**config.mk**
```make
export PLATFORM = ihp-sg13g2
export DESIGN_NAME = pattern_det_ctrl_flat
export DESIGN_NICKNAME = d
export VERILOG_FILES = /design/src/rtl/pattern_det_pkg.sv /design/src/rtl/pattern_det_ctrl_if.sv /design/src/rtl/pattern_match_core.sv /design/src/rtl/pattern_det_ctrl.sv /design/src/flat_wrapper.sv
export SDC_FILE = /design/constraint.sdc
export NUM_CORES = 1
export LEC_CHECK = 0
export BUFFER_PORTS_ARGS = -buffer_cell sg13g2_buf_2
export CELL_PAD_IN_SITES_DETAIL_PLACEMENT = 1
export CELL_PAD_IN_SITES_GLOBAL_PLACEMENT = 1
export CORE_ASPECT_RATIO = 1.25
export CORE_MARGIN = 18
export CORE_UTILIZATION = 29
export DETAILED_ROUTE_END_ITERATION = 8
export HOLD_SLACK_MARGIN = 0.06
export PLACE_DENSITY_LB_ADDON = 0.1
export SLEW_MARGIN = 10
export SYNTH_ARGS = -nofsm -noshare
export SYNTH_HDL_FRONTEND = slang
export SYNTH_HIERARCHICAL = 1
export SYNTH_SLANG_ARGS = --single-unit
export TNS_END_PERCENT = 10
```
**constraint.sdc**
```tcl
create_clock -name clk -period 1.4 [get_ports clk]
set_input_delay 0.35 -clock clk [delete_from_list [all_inputs] [get_ports clk]]
set_output_delay 0.35 -clock clk [all_outputs]
set_load 0.005 [all_outputs]
```
**src/rtl/pattern_det_pkg.sv**
```systemverilog
// Shared types and default sizing for the serial pattern detector.
package pattern_det_pkg;

    localparam int DEF_MAX_LEN = 8;
    localparam int DEF_CNT_W   = 8;

    typedef enum logic [1:0] {
        IDLE  = 2'd0,
        READY = 2'd1,
        RUN   = 2'd2
    } state_e;

endpackage

```
**src/rtl/pattern_det_ctrl_if.sv**
```systemverilog
// Configuration, control and result signals of the pattern detector.
// valid/ready: bit_in is taken on every rising edge where bit_valid=1 and busy=1; no backpressure.
interface pattern_det_ctrl_if #(
    parameter int MAX_LEN = 8
) ();
    localparam int LEN_W = $clog2(MAX_LEN + 1);

    logic               cfg_load;
    logic [MAX_LEN-1:0] cfg_pattern;
    logic [LEN_W-1:0]   cfg_len;
    logic               cfg_ovl;
    logic               start;
    logic               stop;
    logic               bit_in;
    logic               bit_valid;
    logic               ready;
    logic               busy;
    logic               match;
    logic               cfg_err;

    modport master (
        output cfg_load, cfg_pattern, cfg_len, cfg_ovl, start, stop, bit_in, bit_valid,
        input  ready, busy, match, cfg_err
    );

    modport slave (
        input  cfg_load, cfg_pattern, cfg_len, cfg_ovl, start, stop, bit_in, bit_valid,
        output ready, busy, match, cfg_err
    );
endinterface

```
**src/rtl/pattern_match_core.sv**
```systemverilog
// Bit history shift register plus masked compare against the stored pattern.
module pattern_match_core #(
    parameter int MAX_LEN = 8,
    parameter int LEN_W   = $clog2(MAX_LEN + 1)
) (
    input  logic               clk,
    input  logic               clear,
    input  logic               restart,
    input  logic               shift_en,
    input  logic               bit_in,
    input  logic [MAX_LEN-1:0] pattern,
    input  logic [LEN_W-1:0]   len,
    input  logic               ovl,
    output logic               hit
);
    logic [MAX_LEN-1:0] hist_q, hist_d;
    logic [LEN_W-1:0]   fill_q, fill_d;
    logic [MAX_LEN-1:0] mask;
    logic [MAX_LEN-1:0] shifted;
    logic [LEN_W-1:0]   fill_next;

    always_comb begin
        mask = '0;
        for (int i = 0; i < MAX_LEN; i++) begin
            mask[i] = (i < int'(len));
        end
        shifted   = (hist_q << 1) | MAX_LEN'(bit_in);
        // fill counts bits since the last clear, saturating once the history is full
        fill_next = (fill_q == LEN_W'(MAX_LEN)) ? fill_q : fill_q + 1'b1;
        hit       = shift_en && ((shifted & mask) == (pattern & mask)) && (fill_next >= len);

        hist_d = hist_q;
        fill_d = fill_q;
        if (restart) begin
            hist_d = '0;
            fill_d = '0;
        end else if (shift_en) begin
            if (hit && !ovl) begin
                hist_d = '0;
                fill_d = '0;
            end else begin
                hist_d = shifted;
                fill_d = fill_next;
            end
        end
    end

    always_ff @(posedge clk or posedge clear) begin
        if (clear) begin
            hist_q <= '0;
            fill_q <= '0;
        end else begin
            hist_q <= hist_d;
            fill_q <= fill_d;
        end
    end
endmodule

```
**src/rtl/pattern_det_ctrl.sv**
```systemverilog
// Serial pattern detector control: FSM, configuration registers, match pulse, hit counter.
// Define PATTERN_DET_HIT_CNT_EN to add the saturating hit_cnt output.
module pattern_det_ctrl
    import pattern_det_pkg::*;
#(
    parameter int MAX_LEN = DEF_MAX_LEN,
    parameter int CNT_W   = DEF_CNT_W
) (
    input  logic   clk,
    input  logic   clear,
    pattern_det_ctrl_if.slave bus,
    output state_e dbg_state
`ifdef PATTERN_DET_HIT_CNT_EN
    , output logic [CNT_W-1:0] hit_cnt
`endif
);
    localparam int LEN_W = $clog2(MAX_LEN + 1);

    state_e             state_q, state_d;
    logic [MAX_LEN-1:0] pat_q, pat_d;
    logic [LEN_W-1:0]   len_q, len_d;
    logic               ovl_q, ovl_d;
    logic               match_q, match_d;
    logic               cfg_err_q, cfg_err_d;
    logic               restart;
    logic               len_ok;
    logic               hit;

    pattern_match_core #(.MAX_LEN(MAX_LEN), .LEN_W(LEN_W)) u_core (
        .clk      (clk),
        .clear    (clear),
        .restart  (restart),
        .shift_en (state_q == RUN && bus.bit_valid),
        .bit_in   (bus.bit_in),
        .pattern  (pat_q),
        .len      (len_q),
        .ovl      (ovl_q),
        .hit      (hit)
    );

    always_comb begin
        state_d   = state_q;
        pat_d     = pat_q;
        len_d     = len_q;
        ovl_d     = ovl_q;
        cfg_err_d = 1'b0;
        restart   = 1'b0;
        len_ok    = (bus.cfg_len != '0) && (bus.cfg_len <= LEN_W'(MAX_LEN));
        // a hit from the current cycle still pulses even if stop leaves RUN now
        match_d   = hit;

        if (bus.cfg_load && state_q != RUN) begin
            if (len_ok) begin
                pat_d = bus.cfg_pattern;
                len_d = bus.cfg_len;
                ovl_d = bus.cfg_ovl;
            end else begin
                cfg_err_d = 1'b1;
            end
        end

        case (state_q)
            IDLE: begin
                if (bus.cfg_load && len_ok) state_d = READY;
            end
            READY: begin
                if (bus.start && !bus.stop) begin
                    state_d = RUN;
                    restart = 1'b1;
                end
            end
            RUN: begin
                if (bus.stop) state_d = READY;
            end
            default: state_d = IDLE;
        endcase
    end

    always_ff @(posedge clk or posedge clear) begin
        if (clear) begin
            state_q   <= IDLE;
            pat_q     <= '0;
            len_q     <= '0;
            ovl_q     <= 1'b0;
            match_q   <= 1'b0;
            cfg_err_q <= 1'b0;
        end else begin
            state_q   <= state_d;
            pat_q     <= pat_d;
            len_q     <= len_d;
            ovl_q     <= ovl_d;
            match_q   <= match_d;
            cfg_err_q <= cfg_err_d;
        end
    end

`ifdef PATTERN_DET_HIT_CNT_EN
    logic [CNT_W-1:0] cnt_q, cnt_d;

    always_comb begin
        cnt_d = cnt_q;
        if (restart) begin
            cnt_d = '0;
        end else if (hit && cnt_q != {CNT_W{1'b1}}) begin
            cnt_d = cnt_q + 1'b1;
        end
    end

    always_ff @(posedge clk or posedge clear) begin
        if (clear) cnt_q <= '0;
        else       cnt_q <= cnt_d;
    end

    assign hit_cnt = cnt_q;
`endif

    assign bus.ready   = (state_q == READY);
    assign bus.busy    = (state_q == RUN);
    assign bus.match   = match_q;
    assign bus.cfg_err = cfg_err_q;
    assign dbg_state   = state_q;
endmodule

```
**src/flat_wrapper.sv**
```systemverilog
// flat-port wrapper written by rule: the top's interface ports become plain ports
module pattern_det_ctrl_flat import pattern_det_pkg::*;
#(
    parameter int MAX_LEN = DEF_MAX_LEN,
    parameter int CNT_W   = DEF_CNT_W
)
  (clk, clear, dbg_state, bus_cfg_load, bus_cfg_pattern, bus_cfg_len, bus_cfg_ovl, bus_start, bus_stop, bus_bit_in, bus_bit_valid, bus_ready, bus_busy, bus_match, bus_cfg_err);
  pattern_det_ctrl_if #(.MAX_LEN(MAX_LEN)) bus_i ();
  input  logic clk;
  input  logic clear;
  output state_e dbg_state;
  input wire logic [$bits(bus_i.cfg_load)-1:0] bus_cfg_load;
  input wire logic [$bits(bus_i.cfg_pattern)-1:0] bus_cfg_pattern;
  input wire logic [$bits(bus_i.cfg_len)-1:0] bus_cfg_len;
  input wire logic [$bits(bus_i.cfg_ovl)-1:0] bus_cfg_ovl;
  input wire logic [$bits(bus_i.start)-1:0] bus_start;
  input wire logic [$bits(bus_i.stop)-1:0] bus_stop;
  input wire logic [$bits(bus_i.bit_in)-1:0] bus_bit_in;
  input wire logic [$bits(bus_i.bit_valid)-1:0] bus_bit_valid;
  output wire logic [$bits(bus_i.ready)-1:0] bus_ready;
  output wire logic [$bits(bus_i.busy)-1:0] bus_busy;
  output wire logic [$bits(bus_i.match)-1:0] bus_match;
  output wire logic [$bits(bus_i.cfg_err)-1:0] bus_cfg_err;
  assign bus_i.cfg_load = bus_cfg_load;
  assign bus_i.cfg_pattern = bus_cfg_pattern;
  assign bus_i.cfg_len = bus_cfg_len;
  assign bus_i.cfg_ovl = bus_cfg_ovl;
  assign bus_i.start = bus_start;
  assign bus_i.stop = bus_stop;
  assign bus_i.bit_in = bus_bit_in;
  assign bus_i.bit_valid = bus_bit_valid;
  assign bus_ready = bus_i.ready;
  assign bus_busy = bus_i.busy;
  assign bus_match = bus_i.match;
  assign bus_cfg_err = bus_i.cfg_err;
  pattern_det_ctrl #(.MAX_LEN(MAX_LEN), .CNT_W(CNT_W)) u_core (.clk(clk), .clear(clear), .bus(bus_i), .dbg_state(dbg_state));
endmodule
```
**ihp-sg13g2_excerpts/config.mk**
```make
# Some lines of ihp-sg13g2/config.mk
# A value set with ?= is a default, which the design's own settings replace.
export DONT_USE_CELLS += \
sg13g2_lgcp_1 \
sg13g2_sighold \
sg13g2_slgcp_1 \
sg13g2_dfrbp_2
export CORE_MARGIN ?= 17.5
export PLACE_DENSITY ?= 0.65
export MIN_ROUTING_LAYER    ?= Metal2
export MAX_ROUTING_LAYER    ?= Metal5
```
**ihp-sg13g2_excerpts/tech.lef**
```lef
# Some lines of ihp-sg13g2/lef/sg13g2_tech.lef
LAYER Metal1
  TYPE ROUTING ;
  DIRECTION HORIZONTAL ;
  PITCH 0.42 ;
  WIDTH 0.16 ;
END Metal1
LAYER Metal2
  TYPE ROUTING ;
  DIRECTION VERTICAL ;
  PITCH 0.48 ;
  WIDTH 0.20 ;
END Metal2
LAYER Metal3
  TYPE ROUTING ;
  DIRECTION HORIZONTAL ;
  PITCH 0.42 ;
  WIDTH 0.20 ;
END Metal3
LAYER Metal4
  TYPE ROUTING ;
  DIRECTION VERTICAL ;
  PITCH 0.48 ;
  WIDTH 0.20 ;
END Metal4
LAYER Metal5
  TYPE ROUTING ;
  DIRECTION HORIZONTAL ;
  PITCH 0.42 ;
  WIDTH 0.20 ;
END Metal5
# Some lines of ihp-sg13g2/lef/sg13g2_stdcell.lef
SITE CoreSite
  CLASS CORE ;
  SIZE 0.48 BY 3.78 ;
END CoreSite
```
**ihp-sg13g2_excerpts/setRC.tcl**
```tcl
# Some lines of ihp-sg13g2/setRC.tcl
# kohm/um and pF/um, for estimates until the routed wires are extracted.
set_layer_rc -layer Metal2 -resistance 2.53519E-03 -capacitance 1.69121E-04
set_layer_rc -layer Metal3 -resistance 1.54329E-03 -capacitance 1.82832E-04
set_layer_rc -layer Metal4 -resistance 6.31424E-04 -capacitance 1.66454E-04
set_layer_rc -layer Metal5 -resistance 6.84051E-04 -capacitance 8.57431E-05
set_wire_rc -signal -resistance 2.07259E-03 -capacitance 1.73072E-04
set_wire_rc -clock -resistance 2.48603E-03 -capacitance 1.44812E-04
```
**ihp-sg13g2_excerpts/cells.lib**
```liberty
/* An excerpt, not the whole library; the values are those that the flow read. It holds, for a
   selection of cell families, the type with the most total area after synthesis of the first run.
   It also covers part of the worst setup path after synthesis of the first run. Some of that path's
   arcs have their delay table, in full. Where several tables fit an arc's edges, the slowest sets
   its delay; tables that set no delay on this path are left out. Everything else is left out. */
/* ihp-sg13g2/lib/sg13g2_stdcell_typ_1p20V_25C.lib */
library (sg13g2_stdcell_typ_1p20V_25C) {
  delay_model : table_lookup;
  capacitive_load_unit (1,pf);
  leakage_power_unit : "1pW";
  time_unit : "1ns";
  voltage_unit : "1V";
  nom_temperature : 25;
  nom_voltage : 1.2;
  operating_conditions (sg13g2_stdcell_typ_1p20V_25C) {
    process : 1;
    temperature : 25;
    voltage : 1.2;
  }
  lu_table_template (TIMING_DELAY_7x7ds1) {
    variable_1 : input_net_transition;
    variable_2 : total_output_net_capacitance;
  }
  cell (sg13g2_a21oi_1) {
    area : 9.072;
    pin (Y) {
      direction : "output";
      function : "!((A1*A2)+B1)";
      timing () {
        related_pin : "B1";
        timing_sense : negative_unate;
        timing_type : combinational;
        when : "(A1 * !A2)";
        cell_rise (TIMING_DELAY_7x7ds1) {
          index_1 ("0.0186, 0.0966, 0.174, 0.3294, 0.6408, 1.263, 2.5074");
          index_2 ("0.001, 0.0234, 0.039, 0.0648, 0.108, 0.18, 0.3");
          values ( \
            "0.0442518, 0.177882, 0.26846, 0.41776, 0.667508, 1.08338, 1.7764", \
            "0.0714742, 0.213119, 0.303945, 0.453705, 0.703854, 1.11994, 1.81422", \
            "0.0880628, 0.246723, 0.338496, 0.488213, 0.738568, 1.15557, 1.84807", \
            "0.110441, 0.306734, 0.407092, 0.56081, 0.811394, 1.22783, 1.92065", \
            "0.141166, 0.397947, 0.520893, 0.695059, 0.958079, 1.3774, 2.0701", \
            "0.181362, 0.523613, 0.681658, 0.900786, 1.2082, 1.66193, 2.36418", \
            "0.233712, 0.687653, 0.901985, 1.1898, 1.58521, 2.13159, 2.91669" \
          );
        }
      }
    }
    pin (A1) {
      direction : "input";
      capacitance : 0.00301392;
      rise_capacitance : 0.00298592;
      fall_capacitance : 0.00304192;
    }
    pin (A2) {
      direction : "input";
      capacitance : 0.00304949;
      rise_capacitance : 0.00309582;
      fall_capacitance : 0.00300316;
    }
    pin (B1) {
      direction : "input";
      capacitance : 0.00287829;
      rise_capacitance : 0.0029488;
      fall_capacitance : 0.00280779;
    }
  }
  cell (sg13g2_dfrbpq_1) {
    area : 48.9888;
    cell_leakage_power : 510.516;
    pin (Q) {
      direction : "output";
      function : "IQ";
    }
    pin (CLK) {
      direction : "input";
      capacitance : 0.00276968;
      rise_capacitance : 0.00296935;
      fall_capacitance : 0.00253673;
    }
    pin (D) {
      direction : "input";
      capacitance : 0.00141962;
      rise_capacitance : 0.00140953;
      fall_capacitance : 0.00142972;
    }
    pin (RESET_B) {
      direction : "input";
      capacitance : 0.00508666;
      rise_capacitance : 0.00509659;
      fall_capacitance : 0.00507838;
    }
    ff (IQ,IQN) {
      clear : "RESET_B'";
      clocked_on : "CLK";
      next_state : "D";
    }
  }
  cell (sg13g2_mux2_1) {
    area : 18.144;
    cell_leakage_power : 246.339;
    pin (X) {
      direction : "output";
      function : "(!S*A0)+(S*A1)";
    }
    pin (A0) {
      direction : "input";
      capacitance : 0.00278055;
      rise_capacitance : 0.00282301;
      fall_capacitance : 0.00273808;
    }
    pin (A1) {
      direction : "input";
      capacitance : 0.00288461;
      rise_capacitance : 0.0029269;
      fall_capacitance : 0.00284232;
    }
    pin (S) {
      direction : "input";
      capacitance : 0.00505031;
      rise_capacitance : 0.00509659;
      fall_capacitance : 0.00500403;
    }
  }
  cell (sg13g2_nand3b_1) {
    area : 12.7008;
    cell_leakage_power : 134.524;
    pin (Y) {
      direction : "output";
      function : "!(!A_N*B*C)";
    }
    pin (A_N) {
      direction : "input";
      capacitance : 0.00222256;
      rise_capacitance : 0.00225252;
      fall_capacitance : 0.00219259;
    }
    pin (B) {
      direction : "input";
      capacitance : 0.00297309;
      rise_capacitance : 0.00307879;
      fall_capacitance : 0.00286738;
    }
    pin (C) {
      direction : "input";
      capacitance : 0.00298984;
      rise_capacitance : 0.00311115;
      fall_capacitance : 0.00286853;
    }
  }
  cell (sg13g2_nor4_2) {
    area : 21.7728;
    pin (Y) {
      direction : "output";
      function : "!(A+B+C+D)";
      timing () {
        related_pin : "B";
        timing_sense : negative_unate;
        timing_type : combinational;
        cell_rise (TIMING_DELAY_7x7ds1) {
          index_1 ("0.0186, 0.0966, 0.174, 0.3294, 0.6408, 1.263, 2.5074");
          index_2 ("0.001, 0.0468, 0.078, 0.1296, 0.216, 0.36, 0.6");
          values ( \
            "0.106402, 0.381209, 0.565723, 0.870422, 1.38039, 2.23012, 3.64633", \
            "0.131772, 0.407908, 0.592791, 0.898184, 1.40872, 2.25888, 3.6756", \
            "0.148284, 0.429142, 0.614416, 0.91995, 1.43094, 2.28123, 3.69725", \
            "0.171035, 0.469407, 0.655678, 0.961455, 1.47611, 2.32276, 3.73989", \
            "0.198486, 0.541047, 0.735455, 1.04524, 1.55715, 2.40812, 3.82583", \
            "0.229612, 0.652975, 0.869757, 1.19948, 1.724, 2.5772, 3.99471", \
            "0.283305, 0.82364, 1.08197, 1.45514, 2.02385, 2.90841, 4.33699" \
          );
        }
      }
    }
    pin (A) {
      direction : "input";
      capacitance : 0.00575888;
      rise_capacitance : 0.00569235;
      fall_capacitance : 0.0058254;
    }
    pin (B) {
      direction : "input";
      capacitance : 0.00571716;
      rise_capacitance : 0.00569981;
      fall_capacitance : 0.0057345;
    }
    pin (C) {
      direction : "input";
      capacitance : 0.00567206;
      rise_capacitance : 0.00570015;
      fall_capacitance : 0.00564397;
    }
    pin (D) {
      direction : "input";
      capacitance : 0.00553397;
      rise_capacitance : 0.00571868;
      fall_capacitance : 0.00534926;
    }
  }
  cell (sg13g2_o21ai_1) {
    area : 9.072;
    cell_leakage_power : 126.64;
    pin (Y) {
      direction : "output";
      function : "!((A1+A2)*B1)";
      timing () {
        related_pin : "A1";
        timing_sense : negative_unate;
        timing_type : combinational;
        cell_fall (TIMING_DELAY_7x7ds1) {
          index_1 ("0.0186, 0.0966, 0.174, 0.3294, 0.6408, 1.263, 2.5074");
          index_2 ("0.001, 0.0234, 0.039, 0.0648, 0.108, 0.18, 0.3");
          values ( \
            "0.0463427, 0.141384, 0.206096, 0.312835, 0.491527, 0.788969, 1.28459", \
            "0.0732122, 0.176555, 0.241735, 0.348663, 0.527427, 0.824863, 1.32033", \
            "0.089886, 0.206298, 0.274053, 0.382101, 0.560917, 0.858647, 1.35448", \
            "0.11147, 0.254549, 0.329951, 0.444608, 0.626838, 0.925009, 1.42063", \
            "0.137592, 0.328458, 0.419869, 0.550991, 0.749079, 1.05726, 1.55546", \
            "0.166737, 0.433131, 0.552685, 0.716619, 0.949946, 1.29328, 1.81636", \
            "0.199399, 0.565233, 0.732938, 0.954609, 1.25187, 1.66783, 2.264" \
          );
        }
      }
    }
    pin (A1) {
      direction : "input";
      capacitance : 0.00337155;
      rise_capacitance : 0.00346418;
      fall_capacitance : 0.00327892;
    }
    pin (A2) {
      direction : "input";
      capacitance : 0.0033406;
      rise_capacitance : 0.00352754;
      fall_capacitance : 0.00315366;
    }
    pin (B1) {
      direction : "input";
      capacitance : 0.00320963;
      rise_capacitance : 0.00329962;
      fall_capacitance : 0.00311964;
    }
  }
  cell (sg13g2_xnor2_1) {
    area : 14.5152;
    cell_leakage_power : 194.767;
    pin (Y) {
      direction : "output";
      function : "!(A^B)";
    }
    pin (A) {
      direction : "input";
      capacitance : 0.00562179;
      rise_capacitance : 0.00565498;
      fall_capacitance : 0.0055886;
    }
    pin (B) {
      direction : "input";
      capacitance : 0.00508831;
      rise_capacitance : 0.00510961;
      fall_capacitance : 0.00506701;
    }
  }
}
```
# --- Use of the excerpt's cells after synthesis of the first run ---
synth_cell_usage:
  columns: ["cell", "n", "area_um2"]
  rows:
  - ["dfrbpq_1", 28, 1371.7]
  - ["mux2_1", 10, 181.4]
  - ["o21ai_1", 19, 172.4]
  - ["xnor2_1", 8, 116.1]
  - ["nand3b_1", 7, 88.9]
  - ["a21oi_1", 6, 54.4]
  - ["nor4_2", 2, 43.5]
  - ["other types (21)", 64, 640.4]
  - ["total", 144, 2668.9]

# --- Worst setup path after synthesis of the first run, arc by arc ---
# OpenSTA, ideal clock, no wires.
synth_launch:
  path_kind: "register to register"
  launch_clock_arrival_ns: 0.0000
synth_arcs:
  columns: ["cell", "pins", "edges", "input_slew_ns", "load_pF", "cell_delay_ns"]
  rows:
  - ["dfrbpq_1", "CLK to Q", "rise to rise", 0.0000, 0.0137, 0.1843]
  - ["nor2b_2", "B_N to Y", "rise to rise", 0.0660, 0.0160, 0.1460]
  - ["and2_1", "B to X", "rise to rise", 0.0884, 0.0178, 0.1506]
  - ["o21ai_1", "B1 to Y", "rise to fall", 0.0841, 0.0028, 0.0569]
  - ["a21oi_1", "B1 to Y", "fall to rise", 0.0490, 0.0033, 0.0689]
  - ["o21ai_1", "B1 to Y", "rise to fall", 0.0593, 0.0088, 0.0778]
  - ["nor4_2", "B to Y", "fall to rise", 0.0736, 0.0117, 0.1887]
  - ["buf_8", "A to X", "rise to rise", 0.1609, 0.0337, 0.1274]
  - ["o21ai_1", "A1 to Y", "rise to fall", 0.0365, 0.0014, 0.0544]
synth_capture:
  arrival_time_ns: 1.0549
  required_time_ns: 1.2782
  slack_ns: 0.2234

==> results.py, run 1 <==
metrics = {
    "global_routing": {
        "grt_start_max_net_pins": 9,
        "antenna_found_initial": 0,
        "grt_pass1_vias": 1267,
        "grt_overflow_total": 0,
        "grt_pass1_wl_microns": 8380,
        "grt_usage_pct": 4.47,
    },
    "routing": {
        "drtIter0Drc": 35,
        "wl_metal2_microns": 2930,
        "wl_metal4_microns": 49,
        "firstDrtPassIters": 4,
        "wire_per_inst_microns": 28.9,
        "drc": 0,
        "vias": 1158,
        "antenna_left": 0,
        "drt-total-wl_microns": 5310,
        "vias_per_cell": 6.29,
        "metal3_wirelength_microns": 2330,
        "route.top_layer_used": "Metal4",
    },
    "floorplanning": {
        "coreArea_sq_um": 9040,
        "die_area_sq_um": 17400,
        "fp.dieH_microns": 143,
        "tap_cells": 0,
        "initial_core_util_pct": 29.5,
        "fp-row-count": 28,
        "io_pins": 26,
        "die_width_microns": 122,
    },
    "cells_and_area": {
        "multi_input_area_sq_um": 1200,
        "drive_gt1_share_pct": 26.1,
        "synthToLayoutAreaGrowth_pct": 13.4,
        "num-fill-cells": 653,
        "antenna_cells": 0,
        "fin_cells": 184,
        "regArea_sq_um": 1380,
        "nNetsFinal": 206,
    },
    "critical_path": {
        "worst_ep_required_time_ps": 1480,
        "cpMostUsedCell": "o21ai_1",
        "crit_path_end_kind": "register",
        "startpoint_type": "register",
        "path_cells": "nor2b_2, and2_1, o21ai_1, a21oi_1, o21ai_1, nor4_2, buf_4, o21ai_1",
        "cp_slowest_cell": "dfrbpq_1",
        "path_max_fanout": 8,
        "reg2reg_depth": 8,
        "critical_path_class": "register to register",
        "slowest_delay_ps": 210,
        "crit_arrival_ps": 1330,
    },
    "synth": {
        "ys.flop_type": "dfrbpq_1",
        "synthCells": 144,
        "yosysWarnings": 5,
        "ys_ff_latch": 28,
        "syn_area_sq_um": 2670,
        "netlist-cell-type-count": 28,
        "seq_area_frac_synth_pct": 51.4,
        "synth_simple_gate_area_share_pct": 20.1,
        "synth_compound_area_share_pct": 9.99,
        "synth_xor_area_share_pct": 5.98,
        "synthMuxAreaShare_pct": 9.04,
        "synth_comb_area_leader": "simple AND/OR/NAND/NOR gates",
        "syn_area_per_cell_sq_um": 18.5,
        "synth_fp_nets": 164,
    },
    "timing": {
        "finalCritPeriodShare_pct": 89.4,
        "fmax_ghz": 0.799,
        "max_slew_margin_pct": 89.9,
        "worst_pin_slew_ps": 254,
        "min_period_ps": 1250,
        "finalMaxSlewViolations": 0,
        "hold_viol": 0,
        "grt_setup_unrepaired": "false",
        "drv_fanout": 0,
        "setup_violations": 0,
        "finalClockSkew_ps": 4.50,
        "tns_ps": 0,
    },
    "clock_network": {
        "postCtsHoldBufs": 0,
        "htreeDepth": 2,
        "worstSkewPairLatency_ps": 200,
        "cts_buffers": 5,
        "cts.clk_slew.worst_paths_ps": 50,
        "cts_root_buf": "buf_4",
        "cts_tree": "done",
        "clk_path_buf_depth": 2,
        "clkSinkCount": 28,
    },
    "power": {
        "peakVddDrop_v": 0.00265,
        "p_leak_uw": 0.372,
        "pwr_density_cell_nw_per_um2": 723,
    },
    "place": {
        "io_buffers": 25,
        "dp_hpwl_microns": 4260,
        "dp_cells": 178,
        "gp_congestion": 0.509,
    },
    "status": {
        "status": "complete, no violations",
    },
    "hold_path": {
        "hold_class": "primary input to register",
        "min_path_cells": 2,
    },
    "run": {
        "maxCapViolCount": 0,
    },
}
## synthesized netlist by cell type (4+ instances only)
library cell | count | share of area (%)
nand2_1 | 11 | 3.0
a21oi_1 | 6 | 2.0
mux2_1 | 10 | 6.8
nor3_1 | 4 | 1.4
nor2_1 | 10 | 2.7
xnor2_1 | 8 | 4.4
inv_1 | 6 | 1.2
nand3b_1 | 7 | 3.3
dfrbpq_1 | 28 | 51
o21ai_1 | 19 | 6.5
## layer usage
metal,global-route usage [%],vias up
Metal5,0,-
Metal1,-,607
Metal4,0,0
Metal3,6.94,14
Metal2,11.4,537
## final timing paths
check / startpoint / endpoint / slack, ps
max in group asynchronous: clear / u_core/u_core/hist_q[5] / 650
min in group asynchronous: clear / u_core/u_core/hist_q[2] / 430
setup reg to reg: u_core/dbg_state[1] / u_core/u_core/hist_q[4] / 150
setup / recovery: u_core/dbg_state[1] / u_core/u_core/hist_q[4] / 150
hold reg to reg: u_core/u_core/hist_q[6] / u_core/u_core/hist_q[6] / 310
hold / removal: bus_stop / u_core/dbg_state[1] / 280
## cells in the final DEF, fill, tap and decap left out, types with 2 or more instances in the layout
master / instances
dfrbpq_1: 26
nor3_1: 4
xor2_1: 3
nand3_1: 2
inv_1: 6
mux2_1: 10
nor2b_1: 3
nand2_1: 11
nand3b_1: 7
mux2_2: 3
o21ai_1: 19
nor2b_2: 2
nor4_1: 3
xnor2_1: 8
nor2_1: 10
and2_1: 2
dfrbpq_2: 2
buf_2: 29
buf_4: 6
a21oi_1: 6
nand2b_1: 3
buf_1: 9
nor4_2: 2
nor3_2: 2
## power breakdown
part	switching, uW	total, uW	internal [uW]
logic	217	458	241
clock network	174	307	133
registers	113	1420	1310
## through the flow
stage | setup WS [ps] | total power (uW) | instance area, sq um | hold slack (ps) | util, %
final | 149 | 2190 | 3030 | 284 | 33.5
after global routing | 21.1 | 2300 | 3030 | 276 | 33.5
after CTS | 78.6 | 2210 | 3020 | 276 | 33.3
after detailed placement | 92.5 | 1900 | 2940 | 297 | 32.5
after global placement | 111 | 1890 | 2940 | 296 | 32.5
after floorplan | 223 | 1730 | 2670 | 272 | -
## flip-flops by register name (all words and copies together), names as in the netlist
name / flops
u_core/pat_q: 8
u_core/u_core/hist_q: 7
u_core/len_q: 4
u_core/u_core/fill_q: 4
u_core/dbg_state: 2
u_core/bus.cfg_err: 1
u_core/bus.match: 1
u_core/ovl_q: 1
## final cells by class
cell class / instances / area share [%]
inverter: 6 / 1.08
multi-input combinational: 106 / 39.7
clock buffer: 5 / 2.40
sequential: 28 / 45.4
timing repair buffer: 39 / 11.3
## cells by family after synthesis
family                    after synthesis
AOI/OAI and AO/OA                      28
DFF                                    28
and+or+nand+nor                        54
buffers and inverters                  10
xor gates and xnor gates               11
muxes                                  13
## worst max-delay path: cells and delay by family, from the launching register on
kind / cells / cell delay, ps
and+or+nand+nor: 3 / 430
AOI/OAI and AO/OA: 4 / 320
DFF: 1 / 210
buffers and inverters: 1 / 160
## timing repair
item	in CTS	in global routing
resized for setup	0	2
setup buffers	0	1
endpoints found under the hold margin	0	0
setup endpoints to repair	0	10
Power figures use the tool's default switching activity.
==> inputs of run 2 (changes only) <==
- CELL_PAD_IN_SITES_DETAIL_PLACEMENT: 1 -> unset
- CELL_PAD_IN_SITES_GLOBAL_PLACEMENT: 1 -> unset
- PLACE_DENSITY_LB_ADDON: 0.1 -> unset
==> run 2 against run 1 <==
Global-route usage shrank 0.62 points. Largest cell class unchanged. Power shrank 1.8%. Count of clock-buffer cells in the layout is the same. Critical path type unchanged.
==> results.py, run 2 (same netlist as run 1, synthesis figures left out) <==
metrics = {
    "status": {
        "status": "complete, no violations",
    },
    "routing": {
        "antenna_left": 0,
        "drc": 0,
        "firstDrtPassIters": 4,
        "wl_metal2_microns": 2640,
        "wl_metal4_microns": 134,
        "metal3_wirelength_microns": 1580,
        "vias": 1102,
        "drtIter0Drc": 43,
        "drt-total-wl_microns": 4350,
        "wire_per_inst_microns": 23.7,
        "vias_per_cell": 5.99,
    },
    "clock_network": {
        "worstSkewPairLatency_ps": 190,
        "cts.clk_slew.worst_paths_ps": 50,
        "clk_path_buf_depth": 2,
        "cts_buffers": 5,
        "cts_root_buf": "buf_4",
        "clkSinkCount": 28,
        "cts_tree": "done",
        "cts_setup_buffers": 0,
        "htreeDepth": 2,
        "postCtsHoldBufs": 0,
    },
    "place": {
        "dp_hpwl_microns": 3650,
        "gp_congestion": 0.486,
        "io_buffers": 25,
    },
    "timing": {
        "tns_ps": 0,
        "finalMaxSlewViolations": 0,
        "finalClockSkew_ps": 3.20,
        "grt_setup_unrepaired": "false",
        "max_slew_margin_pct": 91.5,
        "worst_pin_slew_ps": 213,
        "setup_violations": 0,
        "fmax_ghz": 0.774,
        "hold_viol": 0,
        "min_period_ps": 1290,
        "finalCritPeriodShare_pct": 92.3,
        "drv_fanout": 0,
    },
    "power": {
        "pwr_density_cell_nw_per_um2": 710,
        "finalPower_uw": 2150,
        "p_leak_uw": 0.384,
        "peakVddDrop_v": 0.00530,
    },
    "floorplanning": {
        "die_area_sq_um": 17400,
        "tap_cells": 0,
        "initial_core_util_pct": 29.5,
        "die_width_microns": 122,
        "fp-row-count": 28,
        "fp.dieH_microns": 143,
        "io_pins": 26,
        "coreArea_sq_um": 9040,
    },
    "global_routing": {
        "grt_pass1_wl_microns": 7290,
        "grt_usage_pct": 3.85,
        "grt_overflow_total": 0,
        "grt_pass1_vias": 1139,
        "antenna_found_initial": 0,
        "grt_start_max_net_pins": 9,
    },
    "critical_path": {
        "critical_path_class": "register to register",
        "path_cells": "and2_1, xnor2_1, a221oi_1, nor3_2, nor4_2, buf_1, nor4_1",
        "cp_slowest_cell": "dfrbpq_1",
        "cp.depth": 7,
        "startpoint_type": "register",
        "path_max_fanout": 8,
        "slowest_delay_ps": 260,
        "crit_path_end_kind": "register",
        "reg2reg_depth": 7,
        "path_buf_inv": 1,
        "worst_ep_required_time_ps": 1450,
        "path_delay_family": "simple AND/OR/NAND/NOR gates",
        "crit_arrival_ps": 1340,
    },
    "run": {
        "maxCapViolCount": 0,
    },
    "cells_and_area": {
        "final_cell_mix": "buf_2 (28), dfrbpq_1 (28), o21ai_1 (19)",
        "largest_reg_flops": 8,
        "drive_gt1_share_pct": 24.5,
        "largest_register": "u_core/pat_q",
        "nNetsFinal": 206,
        "final_util_pct": 33.5,
        "synthToLayoutAreaGrowth_pct": 13.5,
        "antenna_cells": 0,
        "reg_top3": "u_core/pat_q (8), u_core/u_core/hist_q (7)",
    },
    "hold_path": {
        "hold_class": "primary input to register",
        "min_path_cells": 2,
    },
}
run 2: cell type report:
class | instances | area (sq um)
multi-input combinational | 106 | 1200
clock buffer | 5 | 72.6
sequential | 28 | 1370
inverter | 6 | 32.7
timing repair buffer | 39 | 350
fill | 615 | 6010
run 2: final timing paths:
path                                           endpoint                     from  slack (ps)
worst max-delay path            u_core/u_core/fill_q[3]  u_core/u_core/fill_q[0]         110
worst min-delay path                u_core/dbg_state[1]                 bus_stop         280
worst max register to register  u_core/u_core/fill_q[3]  u_core/u_core/fill_q[0]         110
worst min register to register  u_core/u_core/hist_q[6]  u_core/u_core/hist_q[6]         310
max in group asynchronous       u_core/u_core/hist_q[6]                    clear         690
min in group asynchronous               u_core/len_q[0]                    clear         410
run 2: through the flow:
step	hold WS (ps)	cells	setup slack [ps]	area, sq um
after detailed placement	301	179	68.4	2960
after floorplan	272	144	223	2670
final	283	184	107	3030
after global placement	301	179	91.3	2960
after CTS	273	184	74.3	3030
after global routing	265	184	4.52	3030
run 2: worst register-to-register path, stage by stage, from the launching register on:
cell and delay (ps):
dfrbpq_1 260, and2_1 150, xnor2_1 120, a221oi_1 110, nor3_2 150, nor4_2 80
buf_1 110, nor4_1 160
run 2: metal layers:
layer	global-route usage, %	part of all wire [%]	up-vias
Metal4	0	3.1	0
Metal3	5.31	36	25
Metal1	-	-	606
Metal2	10.7	61	471
Metal5	0	0	-
run 2: power breakdown:
group          internal (uW)  switching (uW)  total, uW
clock network            132             148        280
logic                    244             207        451
registers               1310             111       1420
total                   1680             466       2150
run 2: what timing repair did:
item                                   CTS  global route
setup endpoints to repair                0             6
resized for setup                        0             1
endpoints found under the hold margin    0             0
==> inputs of run 3 (changes only) <==
==> constraint.sdc (replaced) <==
create_clock -name clk -period 1.2 [get_ports clk]
set_input_delay 0.12 -clock clk [delete_from_list [all_inputs] [get_ports clk]]
set_output_delay 0.12 -clock clk [all_outputs]
set_load 0.005 [all_outputs]
==> run 3 against run 2 <==
Cell area grew 4.9%. Register-to-register slack worse by 97 ps. Power rose by 20%. Maximum frequency increased by 8.7%. Global-route usage barely moved. First-iteration DRC count grew 79%. Routed wire length increased by 2.9%. Setup slack worse by 97 ps. Sequential share of layout area shrank 1.9 points.
==> results.py, run 3 (same netlist as run 1, synthesis figures left out) <==
metrics = {
    "status": {
        "status": "complete, no violations",
    },
    "critical_path": {
        "timing.rr.start": "u_core/u_core/fill_q[2]",
        "crit_arrival_ps": 1270,
        "path_max_fanout": 6,
        "critical_path_class": "register to register",
        "r2r_end": "u_core/u_core/hist_q[5]",
        "crit_path_end_kind": "register",
        "r2r_slack_ps": 10,
        "reg2reg_depth": 7,
        "startpoint_type": "register",
        "worst_ep_required_time_ps": 1280,
    },
    "global_routing": {
        "grt_pass1_wl_microns": 7270,
        "grt_overflow_total": 0,
        "antenna_found_initial": 0,
        "grt_pass1_vias": 1164,
        "grt_usage_pct": 3.84,
        "grt_start_max_net_pins": 9,
    },
    "timing": {
        "min_period_ps": 1190,
        "drv_fanout": 0,
        "hold_viol": 0,
        "fmax_ghz": 0.841,
        "grt_setup_unrepaired": "true",
        "finalCritPeriodShare_pct": 99.1,
        "finalClockSkew_ps": 2.20,
        "finalMaxSlewViolations": 0,
        "worst_pin_slew_ps": 252,
        "tns_ps": 0,
        "max_slew_margin_pct": 89.9,
        "setup_violations": 0,
    },
    "cells_and_area": {
        "drive_gt1_share_pct": 25.5,
        "fin_area_sq_um": 3180,
        "nNetsFinal": 222,
        "largest_register": "u_core/pat_q",
        "largest_reg_flops": 8,
        "final_util_pct": 35.1,
        "antenna_cells": 0,
        "reg_top3": "u_core/pat_q (8), u_core/u_core/hist_q (7)",
        "final_cell_mix": "buf_2 (29), dfrbpq_1 (25), buf_1 (24)",
        "synthToLayoutAreaGrowth_pct": 19.0,
        "num-fill-cells": 593,
        "final_common_cell": "buf_2",
        "fin_cells": 200,
    },
    "floorplanning": {
        "tap_cells": 0,
        "fp.dieH_microns": 143,
        "io_pins": 26,
        "fp-row-count": 28,
        "die_area_sq_um": 17400,
        "initial_core_util_pct": 29.5,
        "die_width_microns": 122,
        "coreArea_sq_um": 9040,
    },
    "place": {
        "io_buffers": 25,
        "place_area_sq_um": 3030,
        "dp_cells": 189,
        "gp_congestion": 0.482,
        "dp_hpwl_microns": 3680,
    },
    "hold_path": {
        "min_to": "u_core/dbg_state[0]",
        "min_from": "bus_cfg_load",
        "hold_class": "primary input to register",
        "min_path_cells": 3,
    },
    "run": {
        "maxCapViolCount": 0,
    },
    "clock_network": {
        "clkSinkCount": 28,
        "cts_root_buf": "buf_4",
        "clk_path_buf_depth": 2,
        "worstSkewPairLatency_ps": 190,
        "htreeDepth": 2,
        "cts_tree": "done",
        "cts_buffers": 5,
        "cts.clk_slew.worst_paths_ps": 50,
    },
    "routing": {
        "firstDrtPassIters": 4,
        "drtIter0Drc": 77,
        "wire_per_inst_microns": 22.4,
        "drc": 0,
        "vias_per_cell": 5.86,
        "vias": 1172,
        "antenna_left": 0,
        "drt-total-wl_microns": 4480,
    },
    "power": {
        "peakVddDrop_v": 0.00481,
        "p_leak_uw": 0.378,
        "finalPower_uw": 2580,
        "pwr_density_cell_nw_per_um2": 813,
    },
}
==> run 3: where the power goes <==
group          switching [uW]  internal (uW)
clock                     176            154
sequential                116           1530
combinational             279            325
==> run 3: layer usage <==
layer | wire [microns] | track usage, % | share of wire, % | vias to the layer above
Metal5 | 4 | 0 | 0.089 | -
Metal4 | 131 | 0 | 2.9 | 2
Metal3 | 1730 | 5.38 | 39 | 26
Metal2 | 2610 | 10.6 | 58 | 504
Metal1 | - | - | - | 640
==> run 3: how the worst max path moves through the flow <==
stage | start | slack, ps | end | cells past startpoint
after floorplan | u_core/dbg_state[1] | 20 | u_core/u_core/fill_q[0] | 8
after global placement | u_core/u_core/fill_q[1] | -30 | u_core/u_core/hist_q[0] | 7
after detailed placement | u_core/u_core/fill_q[1] | -50 | u_core/u_core/hist_q[3] | 7
after CTS | u_core/u_core/fill_q[1] | 0.1 | u_core/u_core/hist_q[1] | 7
after global routing | u_core/u_core/fill_q[1] | -110 | u_core/u_core/hist_q[4] | 7
final | u_core/u_core/fill_q[2] | 10 | u_core/u_core/hist_q[5] | 7
==> run 3: final cells by class <==
cell class	count	area (sq um)	share of cell area, %
Inverter	6	32.7	1.03
Multi-Input combinational cell	106	1220	38.3
Sequential cell	28	1380	43.3
Timing Repair Buffer	55	477	15.0
Clock buffer	5	72.6	2.28
==> run 3: repair_timing <==
action / CTS / global route
setup buffers: 5 / 0
endpoints found under the hold margin: 1 / 0
gates resized for setup: 4 / 2
endpoints found under the setup margin: 10 / 16
pin swaps: 6 / 3
hold buffers: 1 / 0
==> run 3: worst max-delay path, stage by stage, from the launching register on <==
cell and delay (ps):
dfrbpq_1 210, nand2b_1 110, o21ai_1 80, a221oi_1 200, nor3_2 80, nor4_2 160, buf_2 150, o21ai_1 70
==> run 3: metrics by stage <==
stage | setup slack (ps) | hold WS [ps]
after CTS | 0.125 | 89.2
after global placement | -29.6 | 253
final | 10.5 | 99.1
after global routing | -108 | 95.7
after detailed placement | -48.1 | 255
after floorplan | 23.4 | 176
